**config.mk**
```make
export PLATFORM = ihp-sg13g2
export DESIGN_NAME = timer_start_scheduler
export DESIGN_NICKNAME = d
export VERILOG_FILES = /design/src/rtl/timer_start_scheduler.sv
export SDC_FILE = /design/constraint.sdc
export NUM_CORES = 1
export LEC_CHECK = 0
export BUFFER_PORTS_ARGS = -buffer_cell sg13g2_buf_2
export CORE_MARGIN = 18
export CORE_UTILIZATION = 45
export CTS_BUF_LIST = sg13g2_buf_16
export DETAILED_ROUTE_END_ITERATION = 10
export GPL_TIMING_DRIVEN = 0
export PLACE_DENSITY = 0.69
export SYNTH_ARGS = -nofsm -noshare
export SYNTH_HDL_FRONTEND = slang
export SYNTH_SLANG_ARGS = --single-unit
```
**constraint.sdc**
```tcl
create_clock -name CLK -period 1.2 [get_ports CLK]
set_clock_uncertainty 0.05 [all_clocks]
set_input_delay 0.3 -clock CLK [delete_from_list [all_inputs] [get_ports CLK]]
set_output_delay 0.3 -clock CLK [all_outputs]
set_load 0.005 [all_outputs]
```
**src/rtl/timer_start_scheduler.sv**
```systemverilog
// timer_start_scheduler
//
// Queues tagged start requests for the one-shot countdown timer. Each request
// is issued as a single-cycle start strobe once the timer reports ready. The
// scheduler then follows the timer's busy period and presents a tagged
// completion, which is held until the consumer accepts it. Only one request is
// ever outstanding, so a busy timer never drops a start.
//
// Ports:
//   CLK, nRST        clock; synchronous active-low reset
//   enq__ENA/RDY     request push handshake; RDY is low when the FIFO is full
//   enq_tag          tag stored with the request
//   timerStart__ENA  start strobe to the timer (also pops the FIFO)
//   timerStart__RDY  timer idle (counter == 0)
//   timerBusy        timer busy indication
//   done__ENA/RDY    completion handshake; done_tag is the completed tag
//   pending          FIFO occupancy
//   inFlight         a request has been issued and not yet completed
//   issuedCount      starts issued so far, wraps at 16 bits
module timer_start_scheduler #(
  parameter int DEPTH     = 4,
  parameter int TAG_WIDTH = 8
) (
  input  logic                         CLK,
  input  logic                         nRST,
  input  logic                         enq__ENA,
  input  logic [TAG_WIDTH-1:0]         enq_tag,
  output logic                         enq__RDY,
  output logic                         timerStart__ENA,
  input  logic                         timerStart__RDY,
  input  logic                         timerBusy,
  output logic                         done__ENA,
  output logic [TAG_WIDTH-1:0]         done_tag,
  input  logic                         done__RDY,
  output logic [$clog2(DEPTH+1)-1:0]   pending,
  output logic                         inFlight,
  output logic [15:0]                  issuedCount
);

  localparam int PTR_W = $clog2(DEPTH);
  localparam int CNT_W = $clog2(DEPTH+1);

  typedef enum logic [1:0] {
    IDLE    = 2'd0,
    ISSUED  = 2'd1,
    RUNNING = 2'd2,
    DONE    = 2'd3
  } state_t;

  state_t               state, nextState;
  logic [TAG_WIDTH-1:0] mem [DEPTH];
  logic [PTR_W-1:0]     rdPtr, wrPtr;
  logic [CNT_W-1:0]     count;
  logic [TAG_WIDTH-1:0] curTag;
  logic                 push, pop;

  // Full is judged on the registered count only, so a pop in the same cycle
  // does not open a slot until the following cycle.
  assign enq__RDY = (count < CNT_W'(DEPTH));
  assign push     = enq__ENA && enq__RDY;
  assign pop      = timerStart__ENA;
  assign pending  = count;
  assign done_tag = curTag;
  assign inFlight = (state != IDLE);

  // Request storage: data only, no reset needed.
  always_ff @(posedge CLK) begin
    if (push) mem[wrPtr] <= enq_tag;
  end

  // FIFO control: pointers wrap naturally because DEPTH is a power of two.
  always_ff @(posedge CLK) begin
    if (!nRST) begin
      rdPtr <= '0;
      wrPtr <= '0;
      count <= '0;
    end else begin
      if (push) wrPtr <= wrPtr + 1'b1;
      if (pop)  rdPtr <= rdPtr + 1'b1;
      case ({push, pop})
        2'b10:   count <= count + 1'b1;
        2'b01:   count <= count - 1'b1;
        default: count <= count;
      endcase
    end
  end

  // Issue/completion state machine: state register.
  always_ff @(posedge CLK) begin
    if (!nRST) begin
      state       <= IDLE;
      curTag      <= '0;
      issuedCount <= '0;
    end else begin
      state <= nextState;
      if (pop) begin
        curTag      <= mem[rdPtr];
        issuedCount <= issuedCount + 16'd1;
      end
    end
  end

  // Issue/completion state machine: next state and strobes. The strobe is
  // gated by nRST so no start escapes while reset is held.
  always_comb begin
    nextState       = state;
    timerStart__ENA = 1'b0;
    done__ENA       = 1'b0;
    case (state)
      IDLE: begin
        if (nRST && (count != '0) && timerStart__RDY) begin
          timerStart__ENA = 1'b1;
          nextState       = ISSUED;
        end
      end
      // A timer whose busy never rises goes straight to completion.
      ISSUED:  nextState = timerBusy ? RUNNING : DONE;
      RUNNING: if (!timerBusy) nextState = DONE;
      DONE: begin
        done__ENA = 1'b1;
        if (done__RDY) nextState = IDLE;
      end
      default: nextState = IDLE;
    endcase
  end

endmodule
```
==> impl_metrics.json, run 1 <==
{
  "status": "complete, but fails checks",
  "violations": "max-fanout violations, negative setup slack",
  "grt_pass1_vias": 2477,
  "die_w_microns": 148,
  "drv_fanout": 1,
  "synth_mux_area_share_pct": 18.9,
  "antenna_found_initial": 0,
  "fmax_ghz": 0.749,
  "grt_max_degree": 17,
  "routabilityCongestion": 0.461,
  "clk_pin_slew_ns": 0.02,
  "vias": 2392,
  "cp_data_arrival_time_ns": 0.99,
  "wl_per_cell_microns": 25.1,
  "synth_top_cells_by_count": "dfrbpq_1, mux2_1, nor2_1, a21oi_1, nand2_1",
  "synthFlopType": "dfrbpq_1",
  "drv_slew": 0,
  "synth_area_sq_um": 5650,
  "dp_hpwl_mm": 7.46,
  "synth_area_leader_cell": "dfrbpq_1",
  "synth_compound_area_share_pct": 4.01,
  "use_metal4_pct": 0,
  "cp_top_family": "buffers and inverters",
  "synth_cells": 264,
  "post-route-drc-count": 0,
  "grt_overflow": 0,
  "area_delta_synth_final_pct": 39.3,
  "r2r_slack_ns": -0.13,
  "nWellTaps": 0,
  "crit_chain": "nor2_2 -> buf_8 -> nand3_1 -> buf_2 -> buf_8 -> inv_4 -> buf_8",
  "crit_buf_inv": 5,
  "slowest_stage": "dfrbpq_2",
  "min-delay-start": "done__RDY",
  "ys_seq_area_share_pct": 56.3,
  "ant_nets": 0,
  "core_sq_um": 12200,
  "n_antenna_cell": 0,
  "cts_tree": "done",
  "min_to": "state[1]",
  "synth_warnings": 1,
  "cpMostUsedCell": "buf_8",
  "cts.sinks": 65,
  "grt_setup_unrepaired": "true",
  "cp_max_fo": 2,
  "metal2_usage_pct": 20.0,
  "htree_levels": 4,
  "post-route-min-period_ns": 1.34,
  "cp.required_ns": 0.85,
  "peakVddDrop_mv": 8.01,
  "n_fill_cell": 567,
  "critPathKind": "reg -> out",
  "max_cap_violations": 0,
  "top_usage_layer": "Metal2",
  "hold_path_class": "in -> reg",
  "finalWorstSetupSlack_ns": -0.136,
  "drive_above_1_share_pct": 22.7,
  "nets": 437,
  "leakagePower_nw": 335,
  "reg2reg_from": "state[1]",
  "relSlewSlack_pct": 89.4,
  "hold_depth": 2,
  "rows": 29,
  "dp_cells": 385,
  "finalSetupViolCount": 15,
  "hold_viol_final": 0,
  "wirelength_mm": 10.9,
  "p_per_area_nw_per_um2": 923,
  "clk_latency_ns": 0.21,
  "root_buffer": "buf_16",
  "die_area_sq_um": 21900,
  "ys_seq_elements": 65,
  "worst_slew_pin_slew_ns": 0.266,
  "synthDistinctLibCells": 31,
  "synth_area_leaders": "dfrbpq_1, mux2_1, mux4_1, a21oi_1, nor2_1",
  "initialDrtViolationCount": 187,
  "synth_comb_area_leader": "multiplexers",
  "drt_first_pass_iters": 5,
  "worstRegToRegCells": 9,
  "fp.dieH_microns": 148,
  "grt_first_pass_wirelength_mm": 17.0,
  "start_util_pct": 46.3,
  "synth-simple-area-share_pct": 15.2,
  "groute.usage.overall_pct": 7.17,
  "yosys.area.top_type_share_pct": 56.3,
  "avgSynthCellArea_sq_um": 21.4,
  "pin_count": 45,
  "fin_cells": 436,
  "vias_per_cell": 5.49,
  "cts_buffers": 17,
  "synth-xor-area-share_pct": 2.31,
  "synth.most_common_cell": "dfrbpq_1",
  "start_kind": "register",
  "slowest_delay_ns": 0.18,
  "grt_use_metal3_pct": 9.89,
  "fin_setup_tns_ns": -1.43,
  "end_kind": "output pin",
  "period_share_pct": 111,
  "reg2reg_to": "issuedCount[13]",
  "clockBufferDepth": 2,
  "io_buffers": 44
}
==> logic make-up after synthesis <==
kind of cell              count (synthesis)
and+or+nand+nor                          91
DFF                                      65
muxes                                    50
AOI/OAI and AO/OA                        24
buffers and inverters                    24
xor gates and xnor gates                  9
other                                     1
==> worst max-delay path by stage <==
stage                     slack [ns]       startpoint              end  cells past startpoint
after floorplan                -0.01  timerStart__RDY  issuedCount[13]                      6
after global placement         -0.22             nRST  timerStart__ENA                      7
after detailed placement       -0.53             nRST  timerStart__ENA                      9
after CTS                      -0.12         state[0]  timerStart__ENA                      7
after global routing           -0.21         state[1]  timerStart__ENA                      7
final                          -0.14         state[1]  timerStart__ENA                      7
==> metrics by stage <==
stage               instance area (sq um)  hold slack [ns]  util (%)  total power [mW]  setup slack, ns
floorplan                            6120            0.235         -              4.07          -0.0103
global placement                     6520            0.237      53.4              4.24           -0.223
detailed placement                   6610            0.241      54.1              4.28           -0.531
CTS                                  7810            0.170      64.0              7.29           -0.117
global route                         7870            0.162      64.5              7.50           -0.212
finish                               7870            0.187      64.5              7.26           -0.136
==> sequential cells by signal, indices dropped and copies added (netlist names) <==
signal       count
rdPtr            2
issuedCount     16
wrPtr            2
done_tag         8
mem             32
state            2
pending          3
==> what timing repair did <==
action,CTS,global route
setup buffers,18,4
hold buffers,0,0
resized for setup,39,1
pin swaps,13,5
setup endpoints to repair,55,44
==> power by group <==
part / internal, mW / switching [mW] / total, mW
Combinational: 0.444 / 0.289 / 0.733
Sequential: 3.50 / 0.151 / 3.65
Clock: 2.08 / 0.802 / 2.88
Total: 6.02 / 1.24 / 7.26
==> metal layers <==
| metal | part of all wire [%] | routed length, microns | vias to the layer above |
|---|---|---|---|
| Metal5 | 0 | 0 | - |
| Metal2 | 58 | 6320 | 1076 |
| Metal1 | - | - | 1263 |
| Metal3 | 40 | 4330 | 53 |
| Metal4 | 2.7 | 298 | 0 |
==> cells in the final DEF (no fill, tap or decap), drive strengths merged <==
cell and count:
a21oi 17, nand3b 4, nor3 6, inv 27, and2 12, mux2 42
or3 2, nand2b 9, nand2 13, a221oi 1, and4 3, xor2 4
xnor2 5, nor4 4, and3 2, a21o 1, o21ai 5, buf 105
nor2 22, dfrbpq 65, tiehi 65, nor2b 1, nand4 7, mux4 8
nand3 6
==> final cells by class <==
class / instances / area [sq um] / area share (%)
tie: 65 / 472 / 5.99
clock inverter: 15 / 81.6 / 1.04
multi-input combinational: 174 / 2340 / 29.7
sequential: 65 / 3190 / 40.5
buffer: 10 / 102 / 1.29
inverter: 12 / 70.8 / 0.899
timing repair buffer: 78 / 844 / 10.7
clock buffer: 17 / 771 / 9.80
(Power assumes the default switching activity.)
==> run 2: changes to the inputs <==
- ABC_AREA: default -> 1
==> impl_metrics.json, run 2 <==
{
  "min-delay-start": "nRST",
  "top_register": "mem",
  "clockBufferDepth": 2,
  "hold_path_class": "in -> reg",
  "core_sq_um": 11500,
  "cp_max_fo": 3,
  "grt_overflow": 0,
  "vias_per_cell": 5.30,
  "use_metal4_pct": 0.436,
  "worstRegToRegCells": 12,
  "drv_slew": 0,
  "yosys.area.top_type_share_pct": 59.1,
  "clk_pin_slew_ns": 0.02,
  "finalSetupViolCount": 12,
  "grt_max_degree": 17,
  "ant_nets": 0,
  "start_util_pct": 46.7,
  "fp.dieH_microns": 145,
  "antenna_found_initial": 0,
  "synth_top_cells_by_count": "dfrbpq_1, nand2_1, o21ai_1, inv_1, nor2_1",
  "cts_tree": "done",
  "pin_count": 45,
  "r2r_slack_ns": -0.20,
  "period_share_pct": 117,
  "final_cell_mix": "tiehi, dfrbpq_1, buf_2, o21ai_1, inv_1",
  "fmax_ghz": 0.714,
  "synth_cells": 327,
  "peakVddDrop_mv": 7.67,
  "cts.sinks": 65,
  "grt_use_metal3_pct": 11.4,
  "root_buffer": "buf_16",
  "die_area_sq_um": 21100,
  "leakagePower_nw": 298,
  "avgSynthCellArea_sq_um": 16.5,
  "cp.required_ns": 1.25,
  "metal2_usage_pct": 18.5,
  "start_kind": "register",
  "slowest_stage": "dfrbpq_2",
  "die_w_microns": 145,
  "reg2reg_to": "issuedCount[15]",
  "end_kind": "register",
  "slowest_delay_ns": 0.19,
  "routabilityCongestion": 0.489,
  "synth_warnings": 1,
  "finalWorstSetupSlack_ns": -0.200,
  "htree_levels": 4,
  "violations": "max-fanout violations, negative setup slack",
  "clk_latency_ns": 0.22,
  "synth.most_common_cell": "dfrbpq_1",
  "synthFlopType": "dfrbpq_1",
  "grt_setup_unrepaired": "true",
  "rows": 28,
  "nWellTaps": 0,
  "reg2reg_from": "state[1]",
  "synth_area_sq_um": 5390,
  "initialDrtViolationCount": 194,
  "wl_per_cell_microns": 22.2,
  "area_delta_synth_final_pct": 44.2,
  "drv_fanout": 1,
  "cts_hold_buf": 0,
  "p_per_area_nw_per_um2": 933,
  "grt_pass1_vias": 2724,
  "crit_chain": "inv_2 -> nand2_2 -> nor2_2 -> nand3_1 -> nor3_2 -> nand4_1 -> buf_4 -> nor3_2 -> buf_1 -> nand4_1 -> nand2_1 -> nor2b_2",
  "grt_first_pass_wirelength_mm": 16.9,
  "post-route-drc-count": 0,
  "cp_data_arrival_time_ns": 1.45,
  "pre_cts_ws_ns": -0.521,
  "relSlewSlack_pct": 92.6,
  "synth_area_leader_cell": "dfrbpq_1",
  "layout_commonest_cell": "tiehi",
  "top_usage_layer": "Metal2",
  "synth_area_leaders": "dfrbpq_1, o21ai_1, nand2_1, inv_1, nor2_1",
  "largest_reg_flops": 32,
  "hold_viol_final": 0,
  "hold_depth": 3,
  "worst_slew_pin_slew_ns": 0.185,
  "nets": 515,
  "status": "complete, but fails checks",
  "ys_seq_elements": 65,
  "min_to": "done_tag[0]",
  "synthDistinctLibCells": 23,
  "critPathKind": "reg -> reg",
  "vias": 2723,
  "max_cap_violations": 0,
  "io_buffers": 44,
  "ys_seq_area_share_pct": 59.1,
  "groute.usage.overall_pct": 7.36,
  "cts_buffers": 17,
  "dp_hpwl_mm": 7.78,
  "drive_above_1_share_pct": 24.1,
  "wirelength_mm": 11.4,
  "drt_first_pass_iters": 4,
  "final_util_pct": 67.4,
  "n_antenna_cell": 0,
  "post-route-min-period_ns": 1.40
}
[run 2: changes by cell type after synthesis, sizes merged, moves of 5 or more]
cell	change
a22oi	+8
and2	-10
inv	+26
mux2	-34
mux4	-8
nand2	+40
nor2	+5
nor2b	+5
nor3	+15
o21ai	+41
xnor2	-5
[run 2: routing by layer]
metal	share of wire (%)	wire, microns
Metal3	41	4690
Metal2	55	6240
Metal5	0.32	36
Metal4	4.0	453
[run 2: worst max path at each step]
stage                          from         endpoint  slack [ns]
finish                     state[1]  issuedCount[15]       -0.20
global route               state[0]  issuedCount[15]       -0.31
CTS                        state[1]  issuedCount[15]       -0.21
detailed placement             nRST  issuedCount[15]       -0.52
global placement               nRST  issuedCount[15]       -0.48
floorplan           timerStart__RDY  issuedCount[15]       -0.20
[run 2: logic make-up after synthesis]
group                  Yosys count  share of synthesized area, %
and+or+nand+nor                126                          19.2
muxes                            8                          2.70
buffers and inverters           52                          5.80
other                            1                         0.135
AOI/OAI and AO/OA               75                          13.1
DFF                             65                          59.1
[run 2: power breakdown]
group / switching [mW] / internal, mW / total [mW]
registers: 0.129 / 3.47 / 3.60
clock network: 0.821 / 2.08 / 2.90
logic: 0.391 / 0.359 / 0.750
[run 2: worst max-delay path, delay by kind of cell (launching register included)]
| kind | cells | cell delay, ns |
|---|---|---|
| buffers and inverters | 3 | 0.24 |
| flip-flops | 1 | 0.19 |
| AND/OR/NAND/NOR | 9 | 0.81 |
[run 2: metrics by stage]
stage | cells | TNS, ns | area [sq um] | hold slack, ns | power [mW]
floorplan | 391 | -0.695 | 5860 | 0.216 | 4.00
global placement | 435 | -9.76 | 6260 | 0.226 | 4.18
detailed placement | 448 | -14.24 | 6350 | 0.230 | 4.23
CTS | 494 | -1.04 | 7420 | 0.230 | 7.21
global route | 514 | -2.80 | 7770 | 0.230 | 7.52
finish | 514 | -1.44 | 7770 | 0.233 | 7.24
[run 2: what timing repair did]
action,4_1_cts,5_1_grt
setup endpoints to repair,49,48
setup buffers,15,20
hold endpoints to repair,0,0
pin swaps,13,16
resized for setup,28,43
[run 2: final cells by class]
class / instances / area (sq um)
Multi-Input combinational cell: 209 / 1980
Buffer: 14 / 136
Tie cell: 65 / 472
Timing Repair Buffer: 91 / 905
Clock inverter: 15 / 81.6
Clock buffer: 17 / 771
Inverter: 38 / 225
Fill cell: 540 / 3760
Sequential cell: 65 / 3200
